===== config.mk =====
export PLATFORM = asap7
export DESIGN_NAME = nn_requant_stage
export DESIGN_NICKNAME = d
export VERILOG_FILES = /design/src/rtl/nn_requant_stage.sv
export SDC_FILE = /design/constraint.sdc
export NUM_CORES = 1
export LEC_CHECK = 0
export ABC_AREA = 1
export BUFFER_PORTS_ARGS = -buffer_cell BUFx3_ASAP7_75t_R
export CORE_MARGIN = 2
export CORE_UTILIZATION = 56
export CORNER = TC
export CTS_CLUSTER_DIAMETER = 10
export DETAILED_ROUTE_END_ITERATION = 16
export PLACE_DENSITY = 0.92
export SYNTH_ARGS = -nofsm -noshare
export SYNTH_HDL_FRONTEND = slang
export SYNTH_SLANG_ARGS = --single-unit

===== constraint.sdc =====
# times in ps, capacitances in fF
create_clock -name clk -period 500 [get_ports clk]
set_input_delay 100 -clock clk [delete_from_list [all_inputs] [get_ports clk]]
set_output_delay 100 -clock clk [all_outputs]
set_load 5 [all_outputs]

===== src/rtl/nn_requant_stage.sv =====
// Output stage after a sequential linear layer. It captures the accumulator vector, then requantizes
// one element per cycle, publishes the parallel result bus, and streams the elements over valid/ready.
module nn_requant_stage #(
   parameter int unsigned N_OUT = 4,
   parameter int unsigned ACC_W = 20,
   parameter int unsigned OUT_W = 8,
   parameter int unsigned SHIFT = 7,
   parameter int unsigned RELU  = 1
) (
   input  logic                   clk,
   input  logic                   rst,
   input  logic                   in_done,
   input  logic [N_OUT*ACC_W-1:0] acc_flat,
   output logic                   busy,
   output logic                   next_start,
   output logic [N_OUT*OUT_W-1:0] out_flat,
   output logic                   m_valid,
   input  logic                   m_ready,
   output logic [OUT_W-1:0]       m_data,
   output logic                   m_last,
   output logic                   err_overrun
);

   localparam int unsigned IDX_W  = (N_OUT > 1) ? $clog2(N_OUT) : 1;
   localparam int unsigned XW     = ACC_W + 1;
   localparam int unsigned RND_SH = (SHIFT > 0) ? SHIFT - 1 : 0;
   localparam logic [IDX_W-1:0]     LAST_IDX = IDX_W'(N_OUT - 1);
   localparam logic signed [XW-1:0] RND      = (SHIFT > 0) ? (XW'(1) << RND_SH) : XW'(0);
   localparam logic signed [XW-1:0] SAT_MAX  = XW'((1 << (OUT_W - 1)) - 1);
   localparam logic signed [XW-1:0] SAT_MIN  = XW'(-(1 << (OUT_W - 1)));

   typedef enum logic [1:0] {IDLE, PROC, STREAM} state_t;

   state_t                   state_q, state_d;
   logic [IDX_W-1:0]         idx_q, idx_d, sidx_q, sidx_d;
   logic [N_OUT*ACC_W-1:0]   acc_buf, acc_buf_d;
   logic [N_OUT*OUT_W-1:0]   out_flat_d;
   logic                     busy_d, next_start_d, m_valid_d, m_last_d, err_overrun_d;
   logic [OUT_W-1:0]         m_data_d;

   // Optional ReLU, round-half-up arithmetic shift at ACC_W+1 bits, saturate to OUT_W.
   function automatic logic [OUT_W-1:0] requant(input logic [ACC_W-1:0] a);
      logic signed [XW-1:0] x;
      logic signed [XW-1:0] y;
      logic [OUT_W-1:0]     r;
      x = {a[ACC_W-1], a};
      if (RELU != 0 && x[XW-1]) x = '0;
      y = (x + RND) >>> SHIFT;
      if (y > SAT_MAX)      r = SAT_MAX[OUT_W-1:0];
      else if (y < SAT_MIN) r = SAT_MIN[OUT_W-1:0];
      else                  r = y[OUT_W-1:0];
      return r;
   endfunction

   always_ff @(posedge clk) begin
      if (rst) begin
         state_q     <= IDLE;
         idx_q       <= '0;
         sidx_q      <= '0;
         acc_buf     <= '0;
         out_flat    <= '0;
         busy        <= 1'b0;
         next_start  <= 1'b0;
         m_valid     <= 1'b0;
         m_data      <= '0;
         m_last      <= 1'b0;
         err_overrun <= 1'b0;
      end else begin
         state_q     <= state_d;
         idx_q       <= idx_d;
         sidx_q      <= sidx_d;
         acc_buf     <= acc_buf_d;
         out_flat    <= out_flat_d;
         busy        <= busy_d;
         next_start  <= next_start_d;
         m_valid     <= m_valid_d;
         m_data      <= m_data_d;
         m_last      <= m_last_d;
         err_overrun <= err_overrun_d;
      end
   end

   always_comb begin
      state_d       = state_q;
      idx_d         = idx_q;
      sidx_d        = sidx_q;
      acc_buf_d     = acc_buf;
      out_flat_d    = out_flat;
      next_start_d  = 1'b0;
      err_overrun_d = err_overrun | (in_done & (state_q != IDLE));

      case (state_q)
         IDLE: begin
            if (in_done) begin
               acc_buf_d = acc_flat;
               idx_d     = '0;
               state_d   = PROC;
            end
         end
         PROC: begin
            out_flat_d[idx_q*OUT_W +: OUT_W] = requant(acc_buf[idx_q*ACC_W +: ACC_W]);
            if (idx_q == LAST_IDX) begin
               sidx_d       = '0;
               next_start_d = 1'b1;
               state_d      = STREAM;
            end else begin
               idx_d = idx_q + 1'b1;
            end
         end
         STREAM: begin
            if (m_valid && m_ready) begin
               if (sidx_q == LAST_IDX) state_d = IDLE;
               else                    sidx_d  = sidx_q + 1'b1;
            end
         end
         default: state_d = IDLE;
      endcase

      // Stream outputs follow the next state so the first beat already sees the final element.
      busy_d    = (state_d != IDLE);
      m_valid_d = (state_d == STREAM);
      m_last_d  = (state_d == STREAM) && (sidx_d == LAST_IDX);
      m_data_d  = m_valid_d ? out_flat_d[sidx_d*OUT_W +: OUT_W] : m_data;
   end

endmodule


; Word level (Yosys, flattened, before mapping)
; Index checks and enable logic that the tools add are counted.
[totals]
input_bits = 84
register_bits = 131
out_inout_bits = 45
elab_cells = 62
[op_classes]
n_lt_le_gt_ge = 2
shift = 4
eq_ne = 8
mux = 20
n_reduce_logical = 9
n_bitwise = 3
n_mul = 1
add_sub_neg = 4
[op_table]
columns = op, n
row1 = variable part select 80 x 8 -> 20 bit, 1
row2 = negator 5 -> 34 bit, 1
row3 = variable shift 8 x 34 -> 32 bit (first input constant), 1
row4 = variable part select 8 x 34 -> 32 bit, 1
row5 = bitwise mux 32 bit, 1
row6 = two-way mux 32 bit, 1
row7 = variable part select 32 x 6 -> 8 bit, 1
row8 = two-way mux 8 bit, 3
row9 = adder 21 x 8 -> 21 bit (second input constant), 1
row10 = two-way mux 21 bit, 1
row11 = two-way mux 19 bit, 1
row12 = two-way mux 2 bit, 9
row13 = > comparator 14 x 8 -> 1 bit (second input constant), 1
row14 = less-than comparator 14 x 8 -> 1 bit (second input constant), 1
row15 = == test 2 bit (second input constant), 5
row16 = one-hot mux 2 bit (2 select lines), 2
row17 = one-hot mux 2 bit (3 select lines), 1
row18 = nonzero test 2 bit, 3
row19 = multiplier 2 x 3 -> 5 bit (second input constant), 1
row20 = adder 2 x 1 -> 2 bit (second input constant), 2
row21 = inequality test 2 bit (second input constant), 2
row22 = AND reduction 3 bit, 1
row23 = == test 2 x 1 -> 1 bit (second input constant), 1
row24 = logical AND 1 bit, 2
row25 = other kinds (7), 7

; Logic depth before layout (Yosys ltp)
; Gate-level depths: netlist of the first run.
[logic_depth]
ltp_word = 13
mapped_depth = 16
depth_no_buf = 15

; Least setup slack after synthesis of the first run
; No wires, ideal clock.
[synth_timing]
path_type = register to register
startpoint = reg idx_q[0]
endpoint = reg m_data[2]
period_less_slack_ps = 385.8
arrival_time_ps = 365.3
path_buffers = 1
setup_slack_ps = 114.2
path_stages_with_launch = 16
cell_sequence = DFFHQNx1 BUFx6f OAI21x1 NOR2x1 NOR2x2 INVx2 AOI21x1 INVx3 NOR2x2 AOI21x1 NAND2x2 INVx2 AOI21x1 AND2x2 NOR2x1 AOI21x1
[synth_via]
elab_chain_cells = 13
word_cells_on_any_way = 22
classes_between = add/sub: 2 / mul: 1 / order compare: 2 / eq/ne: 2 / shift: 4 / mux: 11
[synth_lines]
columns = element, line
row1 = from (decl), 35  ; logic [IDX_W-1:0] idx_q, idx_d, sidx_q, sidx_d;
row2 = from (signal assigned), 70  ; idx_q <= idx_d;
row3 = multiplier 2 x 3 -> 5 bit, 101  ; out_flat_d[idx_q*OUT_W +: OUT_W] = requant(acc_buf[idx_q*ACC_W +: ACC_W]);
row4 = variable part select 80 x 8 -> 20 bit, 101
row5 = two-way mux 19 bit, 47  ; if (RELU != 0 && x[XW-1]) x = '0;
row6 = two-way mux 21 bit, 92  ; case (state_q)
row7 = adder 21 x 8 -> 21 bit, 48  ; y = (x + RND) >>> SHIFT;
row8 = less-than comparator 14 x 8 -> 1 bit, 50  ; else if (y < SAT_MIN) r = SAT_MIN[OUT_W-1:0];
row9 = two-way mux 8 bit, 50
row10 = two-way mux 8 bit, 49  ; if (y > SAT_MAX) r = SAT_MAX[OUT_W-1:0];
row11 = two-way mux 8 bit, 92
row12 = variable part select 8 x 34 -> 32 bit, 101
row13 = bitwise mux 32 bit, 101
row14 = two-way mux 32 bit, 92
row15 = variable part select 32 x 6 -> 8 bit, 123  ; m_data_d = m_valid_d ? out_flat_d[sidx_d*OUT_W +: OUT_W] : m_data;
row16 = to (signal assigned), 77  ; m_data <= m_data_d;
row17 = to (decl), 19  ; output logic [OUT_W-1:0] m_data,
; Parallel ways exist; a longest one is shown, timed or not. The select of a mux whose other input is x is not followed.
; A chain may end at the register's enable or synchronous reset.

; Final worst setup path of the first run
[layout_timing]
startpoint = reg idx_q[0]
endpoint = reg m_data[3]
; The elaborated chain is that of the path after synthesis.

==> metrics.cfg, run 1 <==
[run_status]
outcome = completed

[floorplanning]
die_h_um = 16.0
ios = 129
dieArea_um2 = 256
fp.dieW_um = 16.0
start_util_pct = 58.2
num_rows = 43
coreArea_um2 = 139

[clock_network]
htreeDepth = 3
cts.sinks = 106
worstSkewPairLatency_ps = 69
numCtsBuffers = 9
clk_pin_slew_worst_paths_ps = 31
root_buffer = BUFx4
ctsResizeCount = 0
postCtsSetupRepairBufs = 0
cts_buffer_depth = 2
cts_tree = built
hold_buffers = 0

[worst_setup_path]
crit_arrival_ps = 538
cp-start-kind = flop
cp.required_ps = 567
critPathKind = flop to flop
cp-end-kind = flop
crit_fanout = 11

[logic_synthesis]
yosysTopAreaCell = DFFHQNx1
ys_seq_elements = 106
synth.distinct_cells = 33
synth_fp_nets = 723
synth_top_area_share_pct = 38.4
synth_area_leaders = DFFHQNx1 (38%), AOI21x1 (9.8%), NAND2x1 (9.2%)
netlist_instances = 639
syn_area_per_cell_um2 = 0.126
yosysSeqAreaShare_pct = 38.4
synth.cell_area_um2 = 80.6
synth_warnings = 1

[routing]
drt_pass1_iterations = 4
ant_nets = 0
wl_m3_um = 780
drtIter0Drc = 191
vias = 5627
routed.top_layer = M5
via_per_inst = 6.85
drcViolationCount = 0
wire_per_inst_um = 2.00
totalWireLength_mm = 1.64
wl_m4_um = 191
m2Wirelength_um = 582

[timing]
timing.final.crit_share_pct = 94.3
final.setup_skew_ps = 5.41
hold_viol_final = 0
tns_ps = 0
relSlewSlack_pct = 51.4
final.setup.worst_slack_ps = 28.4
worst_pin_slew_ps = 156
setup-violations-final = 0
fmax_mhz = 2120
slew_viol_final = 0
period_minus_slack_ps = 472
rsz0062_at_grt = no

[final_layout]
area.sequential_um2 = 30.9
final_nets = 815
multi_input_area_um2 = 42.1
fillCellCount = 691
n_antenna_cell = 0
drive_above_1_share_pct = 35.3
area_growth_pct = 15.0

[job]
drv_cap = 0

[power]
p_leak_uw = 0.0854
powerDensity_nw_per_um2 = 6310
irDropWorstVdd_mv = 2.47

[global_routing]
grt_max_degree = 55
grt_use_total_pct = 7.89
grt_pass1_vias = 5392
grt.overflow.total = 0
grt_pass1_wl_mm = 2.66

[placed_design]
gp_congestion = 0.571
numPortBuffers = 104
dp_hpwl_mm = 1.28
dp_slack_ps = 29.7

[hold_path]
hold_path.class = input port to flop

## kinds of logic (layout without fill, tap and decap cells)
logic type / Yosys count / count (layout) / synth area share [%]
DFF: 106 / 106 / 38.4
and+or+nand+nor: 184 / 184 / 21.7
xor gates and xnor gates: 5 / 5 / 0.995
buffers and inverters: 129 / 226 / 9.41
AOI/OAI and AO/OA: 215 / 215 / 29.5
## final cells by class
type / count / area share [%]
well taps: 86 / 2.71
repair buffers: 117 / 11.1
inverters: 93 / 4.66
flip-flops and latches: 106 / 33.4
multi-input cells: 404 / 45.4
clock buffers: 14 / 2.06
clock inverters: 2 / 0.692
## final timing paths
check	startpoint	endpoint	slack, ps	cells past startpoint
setup / recovery	idx_q[0]	m_data[3]	28	13
hold / removal	acc_flat[78]	acc_buf[78]	49	2
setup reg to reg	idx_q[0]	m_data[3]	28	13
hold reg to reg	out_flat[7]	out_flat[7]	63	2
## metrics by stage
stage | cells | area [um2] | hold WS (ps) | total power, uW | util (%)
final | 822 | 92.7 | 48.6 | 584 | 66.9
after global routing | 822 | 92.7 | 41.2 | 602 | 66.9
after CTS | 822 | 92.7 | 46.3 | 586 | 66.9
after detailed placement | 806 | 90.1 | 63.5 | 435 | 65.0
after global placement | 806 | 90.1 | 63.6 | 432 | 65.0
after floorplan | 639 | 80.6 | 64.4 | 410 | -
## metal layers
layer	up-vias	global-route usage (%)
M2	2964	16.5
M5	0	3.46
M1	2252	-
M4	66	3.53
M6	0	0
M3	345	15.1
M7	-	0
## synth_stat cells
cell and number:
AOI21x1 68, OR3x1 1, BUFx2 27, OA211x2 39, AO221x1 1, OR4x1 2
BUFx4f 1, NAND2x1 85, NAND2x2 4, NOR2x1 56, AO21x1 26, INVx1 86
XOR2x2 5, NOR2x2 2, NOR3x2 1, NOR3x1 1, OAI21x1 34, AND2x2 20
NAND3x2 3, AND3x1 5, BUFx12f 2, BUFx3 3, BUFx6f 3, INVx8 1
NAND3x1 1, AOI22x1 1, AND4x1 3, AOI211x1 1, INVx2 5, AO22x1 1
DFFHQNx1 106, INVx3 1, OA21x2 44
## layout by cell type, fill, tap and decap left out, types with 3 or more instances in the layout
cell,synthesis,layout
BUFx3,3,116
DFFHQNx1,106,106
NAND2x1,85,85
INVx1,86,84
AOI21x1,68,68
NOR2x1,56,56
OA21x2,44,44
OA211x2,39,39
OAI21x1,34,34
AO21x1,26,26
AND2x2,20,20
BUFx4,0,9
INVx2,5,6
XOR2x2,5,5
AND3x1,5,5
NAND2x2,4,4
AND4x1,3,3
NAND3x2,3,3
BUFx4f,1,3
## sequential cells by signal, summed over array words and instances (netlist names)
signal,cells
idx_q,2
next_start,1
m_data,8
m_last,1
sidx_q,2
state_q,1
acc_buf,56
m_valid,1
err_overrun,1
out_flat,32
busy,1
## worst max-delay path, stage by stage, from the launching register on
cell      delay, ps
DFFHQNx1         84
INVx2            49
NAND2x1          18
AOI21x1          20
NOR2x2           27
BUFx3            38
NAND3x2          26
NOR3x2           30
AOI21x1          61
NAND2x2          34
NAND2x1          27
AOI21x1          18
OAI21x1          19
AOI21x1          12
## report_power, final
group | switching, uW | internal, uW
Sequential | 9.40 | 270
Clock | 85.4 | 74.6
Combinational | 85.0 | 59.5
Total | 180 | 404
Power figures use the tool's default switching activity.
==> inputs of run 2 (changes only) <==
--- a/config.mk
+++ b/config.mk
@@ -8,11 +8,13 @@
 export ABC_AREA = 1
 export BUFFER_PORTS_ARGS = -buffer_cell BUFx3_ASAP7_75t_R
 export CORE_MARGIN = 2
-export CORE_UTILIZATION = 56
+export CORE_UTILIZATION = 45
 export CORNER = TC
+export CTS_BUF_LIST = BUFx8_ASAP7_75t_R
 export CTS_CLUSTER_DIAMETER = 10
 export DETAILED_ROUTE_END_ITERATION = 16
-export PLACE_DENSITY = 0.92
+export GPL_TIMING_DRIVEN = 0
+export PLACE_DENSITY = 0.79
 export SYNTH_ARGS = -nofsm -noshare
 export SYNTH_HDL_FRONTEND = slang
 export SYNTH_SLANG_ARGS = --single-unit
==> run 2 against run 1 <==
  * Wire length is 8.5% higher
  * Setup slack gained 44 ps
  * Core utilization shrank 12 points
  * First-iteration DRC count is 54% lower
  * Design area rose by 2.5%
  * Sequential share of layout area down 0.80 points
  * Register-to-register slack improved by 44 ps
  * Clock power up 6%
  * Fmax up 10%
  * Count of clock-buffer cells in the layout down 4
==> metrics.cfg, run 2 (synthesized netlist as in run 1, its figures left out) <==
[run_status]
outcome = completed

[routing]
drcViolationCount = 0
totalWireLength_mm = 1.78
drt_pass1_iterations = 4
drtIter0Drc = 87
vias = 5705
wire_per_inst_um = 2.09
via_per_inst = 6.68
ant_nets = 0

[final_layout]
area_growth_pct = 17.8
stdcell_area_um2 = 95.0
n_antenna_cell = 0
final_cell_mix = BUFx3 (106), DFFHQNx1 (106), INVx1 (86)
final_cells = 854
largest_reg_flops = 56
final_nets = 837
drive_above_1_share_pct = 36.9
top_regs = acc_buf x56, out_flat x32, m_data x8
largest-register = acc_buf

[timing]
hold_viol_final = 0
setup-violations-final = 0
tns_ps = 0
fmax_mhz = 2340
period_minus_slack_ps = 427
final.setup_skew_ps = 4.14
worst_pin_slew_ps = 115
timing.final.crit_share_pct = 85.5
hold_slack_ps = 62.9
relSlewSlack_pct = 64.0
rsz0062_at_grt = no
slew_viol_final = 0

[worst_setup_path]
crit_arrival_ps = 480
crit_fanout = 10
cp-end-kind = flop
cp-start-kind = flop
critPathKind = flop to flop
cp.required_ps = 553

[clock_network]
ctsResizeCount = 0
cts.sinks = 106
cts_tree = built
worstSkewPairLatency_ps = 57
htreeDepth = 3
numCtsBuffers = 9
cts_buffer_depth = 2
root_buffer = BUFx8
postCtsSetupRepairBufs = 0
hold_buffers = 0
clk_pin_slew_worst_paths_ps = 21

[global_routing]
grt.overflow.total = 0
grt_pass1_wl_mm = 2.79
grt_max_degree = 19
grt_pass1_vias = 5415
grt_use_total_pct = 7.22

[placed_design]
dp_cells = 838
gp_congestion = 0.594
dp_hpwl_mm = 1.45
numPortBuffers = 103
place_area_um2 = 92.4

[hold_path]
hold_path.class = input port to flop

[power]
clkPwrFrac_pct = 28.2
p_int_uw = 410
comb_power_share_pct = 25.1
p_sw_uw = 191
p_seq_share_pct = 46.7
irDropWorstVdd_mv = 1.83
powerDensity_nw_per_um2 = 6330
p_leak_uw = 0.0889
power.share.switching_pct = 31.8

[floorplanning]
coreArea_um2 = 172
die_h_um = 17.4
num_rows = 48
fp.dieW_um = 17.4
ios = 129
dieArea_um2 = 302
start_util_pct = 46.8

[job]
drv_cap = 0

-- run 2: per-stage QoR --
| stage | utilization, % | setup slack [ps] | total power (uW) |
|---|---|---|---|
| 5_1_grt | 55.2 | 49.1 | 616 |
| 4_1_cts | 55.2 | 70.8 | 602 |
| 3_5_place_dp | 53.7 | 72.9 | 441 |
| 2_1_floorplan | - | 114 | 410 |
| 6_report | 55.2 | 72.7 | 601 |
| 3_3_place_gp | 53.7 | 75.8 | 440 |
-- run 2: layout make-up --
type | count | area [um2]
Buffer | 36 | 3.31
Clock buffer | 10 | 1.75
Tap cell | 96 | 2.80
Sequential cell | 106 | 30.9
Inverter | 93 | 4.27
Timing Repair Buffer | 103 | 9.01
Clock inverter | 6 | 0.816
Fill cell | 891 | 77.2
Multi-Input combinational cell | 404 | 42.1
-- run 2: worst paths after layout --
path / from / end / slack (ps) / depth (start not counted)
worst max-delay path: idx_q[0] / m_data[3] / 73 / 12
worst min-delay path: acc_flat[71] / acc_buf[71] / 63 / 2
worst max register to register: idx_q[0] / m_data[3] / 73 / 12
worst min register to register: out_flat[7] / out_flat[7] / 64 / 2
-- run 2: routing by layer --
| layer | wire, um | GRT usage, % | up-vias |
|---|---|---|---|
| M7 | 0 | 0 | - |
| M6 | 0 | 0 | 0 |
| M5 | 66 | 2.24 | 0 |
| M4 | 190 | 3.31 | 53 |
| M3 | 832 | 14.2 | 311 |
| M2 | 691 | 15.4 | 3045 |
| M1 | - | - | 2296 |
-- run 2: worst max-delay path, stage by stage, from the launching register on --
cell and delay (ps):
DFFHQNx1 74, BUFx6f 33, NOR2x1 42, AOI22x1 32, AOI21x1 36, INVx3 20
NOR2x2 14, AOI21x1 57, NAND2x2 35, NAND2x1 27, AOI21x1 15, OAI21x1 21
AOI21x1 13
-- run 2: power groups by stage --
stage | Combinational, uW | Sequential [uW] | Clock, uW
after floorplan | 121 | 289 | 0
after global placement | 149 | 290 | 0
after detailed placement | 151 | 290 | 0
after CTS | 151 | 281 | 170
after global routing | 158 | 281 | 177
final | 151 | 280 | 170
==> inputs of run 3 (changes only) <==
--- a/config.mk
+++ b/config.mk
@@ -14,7 +14,7 @@
 export CTS_CLUSTER_DIAMETER = 10
 export DETAILED_ROUTE_END_ITERATION = 16
 export GPL_TIMING_DRIVEN = 0
-export PLACE_DENSITY = 0.79
+export PLACE_DENSITY = 0.81
 export SYNTH_ARGS = -nofsm -noshare
 export SYNTH_HDL_FRONTEND = slang
 export SYNTH_SLANG_ARGS = --single-unit
==> constraint.sdc (replaced) <==
# times in ps, capacitances in fF
create_clock -name clk -period 350 [get_ports clk]
set_input_delay 70 -clock clk [delete_from_list [all_inputs] [get_ports clk]]
set_output_delay 70 -clock clk [all_outputs]
set_load 5 [all_outputs]
==> run 3 against run 2 <==
  * The run now ends with negative setup slack unresolved
  * Setup slack lost 95 ps
  * Non-clock buffer count rose by 34
  * Global-route usage about the same
  * Sequential power rose by 43%
  * Critical path depth grew 4
  * Clock skew rose by 0.26 ps
  * Via count rose by 1.0%
  * Register-to-register slack worse by 95 ps
  * Combinational power is 60% higher
  * Largest power group unchanged
  * Highest routed layer unchanged
==> metrics.cfg, run 3 (synthesized netlist as in run 1, its figures left out) <==
[final_layout]
multi_input_area_um2 = 42.7
final_cells = 888
final_cell_mix = BUFx3 (133), DFFHQNx1 (105), INVx1 (83)
n_antenna_cell = 0
area_growth_pct = 22.8
mostFrequentLayoutCell = BUFx3
largest-register = acc_buf
utilization_pct = 57.5
final_nets = 871
largest_reg_flops = 56
top_regs = acc_buf x56, out_flat x32, m_data x8
fillCellCount = 891
drive_above_1_share_pct = 41.3
area.sequential_um2 = 30.9

[timing]
final.setup_skew_ps = 4.40
tns_ps = -154
hold_viol_final = 0
timing.final.crit_share_pct = 106
rsz0062_at_grt = yes
setup-violations-final = 12
slew_viol_final = 0
period_minus_slack_ps = 372
final.setup.worst_slack_ps = -22.0
worst_pin_slew_ps = 104
fmax_mhz = 2690
relSlewSlack_pct = 67.4

[hold_path]
hold_path.class = input port to flop

[run_status]
outcome = finished, violations left
violations = negative setup slack

[routing]
wl_m4_um = 198
drt_pass1_iterations = 4
totalWireLength_mm = 1.79
drcViolationCount = 0
wire_per_inst_um = 2.02
ant_nets = 0
wl_m3_um = 808
vias = 5763
m2Wirelength_um = 723
drtIter0Drc = 105
via_per_inst = 6.49

[placed_design]
dp_cells = 838
gp_congestion = 0.594
dp_hpwl_mm = 1.39
numPortBuffers = 103

[power]
irDropWorstVdd_mv = 3.08
p_leak_uw = 0.0966
powerDensity_nw_per_um2 = 8930

[clock_network]
htreeDepth = 3
root_buffer = BUFx8
numCtsBuffers = 9
cts.sinks = 106
worstSkewPairLatency_ps = 58
clk_pin_slew_worst_paths_ps = 21
cts_buffer_depth = 2
cts_tree = built

[global_routing]
grt_use_total_pct = 7.27
grt_pass1_wl_mm = 2.80
grt.overflow.total = 0
grt_max_degree = 20
grt_pass1_vias = 5398

[job]
drv_cap = 0

[worst_setup_path]
critPathKind = flop to flop
cp.required_ps = 395
crit_fanout = 5
cp-start-kind = flop
crit_arrival_ps = 417
cp-end-kind = flop

[floorplanning]
die_h_um = 17.4
num_rows = 48
ios = 129
dieArea_um2 = 302
fp.dieW_um = 17.4
coreArea_um2 = 172
start_util_pct = 46.8

[run 3: cell count changes in the layout (fill, tap and decap cells not counted), sizes merged]
cell     before  now
BUF         149  182
INV          98  100
CKINVDC       1    0
[run 3: metrics by stage]
step                power (uW)  area, um2  hold WS (ps)  setup WS (ps)
floorplan                  587       80.8          64.4          -34.4
global route               907       98.9          28.9          -32.1
global placement           629       92.6          63.6          -71.6
finish                     883       98.9          31.8          -22.0
detailed placement         630       92.6          64.4          -73.0
CTS                        882       98.1          31.4          -19.6
[run 3: worst max-delay path, cell delays in order, from the launching register on]
cell	delay (ps)
DFFHQNx2	76
BUFx6f	31
OAI21x1	14
NOR2x1	18
NOR2x2	18
INVx2	15
AOI21x1	22
INVx3	13
NOR2x2	13
AOI21x1	18
BUFx6f	26
NAND2x2	20
INVx2	11
AOI21x1	14
AND2x2	22
NOR2x1	11
AOI21x1	13
[run 3: final timing paths]
kind | cells past startpoint | to | slack, ps | startpoint
max reg2reg | 16 | m_data[2] | -22 | idx_q[0]
max | 16 | m_data[2] | -22 | idx_q[0]
min reg2reg | 2 | out_flat[15] | 65 | out_flat[15]
min | 2 | acc_buf[77] | 32 | acc_flat[77]
[run 3: cell type report]
cell class,instances,area share (%)
Multi-Input combinational cell,404,43.2
Sequential cell,106,31.3
Timing Repair Buffer,137,12.4
Inverter,93,4.39
Buffer,36,3.57
Tap cell,96,2.83
Clock buffer,9,1.59
Clock inverter,7,0.766
[run 3: per-layer routing]
| metal | part of all wire (%) | GRT usage [%] |
|---|---|---|
| M7 | 0 | 0 |
| M6 | 0 | 0 |
| M5 | 3.4 | 2.23 |
| M4 | 11 | 3.07 |
| M3 | 45 | 13.7 |
| M2 | 40 | 16.5 |
[run 3: power by group]
group	leakage, uW	internal (uW)	total, uW	switching (uW)
Combinational	0.0698	109	242	133
Sequential	0.0237	387	400	13.2
Clock	0.00312	101	240	139
Total	0.0966	598	883	285
[run 3: what timing repair did]
item,4_1_cts,5_1_grt
endpoints found under the setup margin,37,17
resized for setup,23,3
hold buffers,0,0
setup buffers,23,8
cloned,2,1
pin swaps,39,10
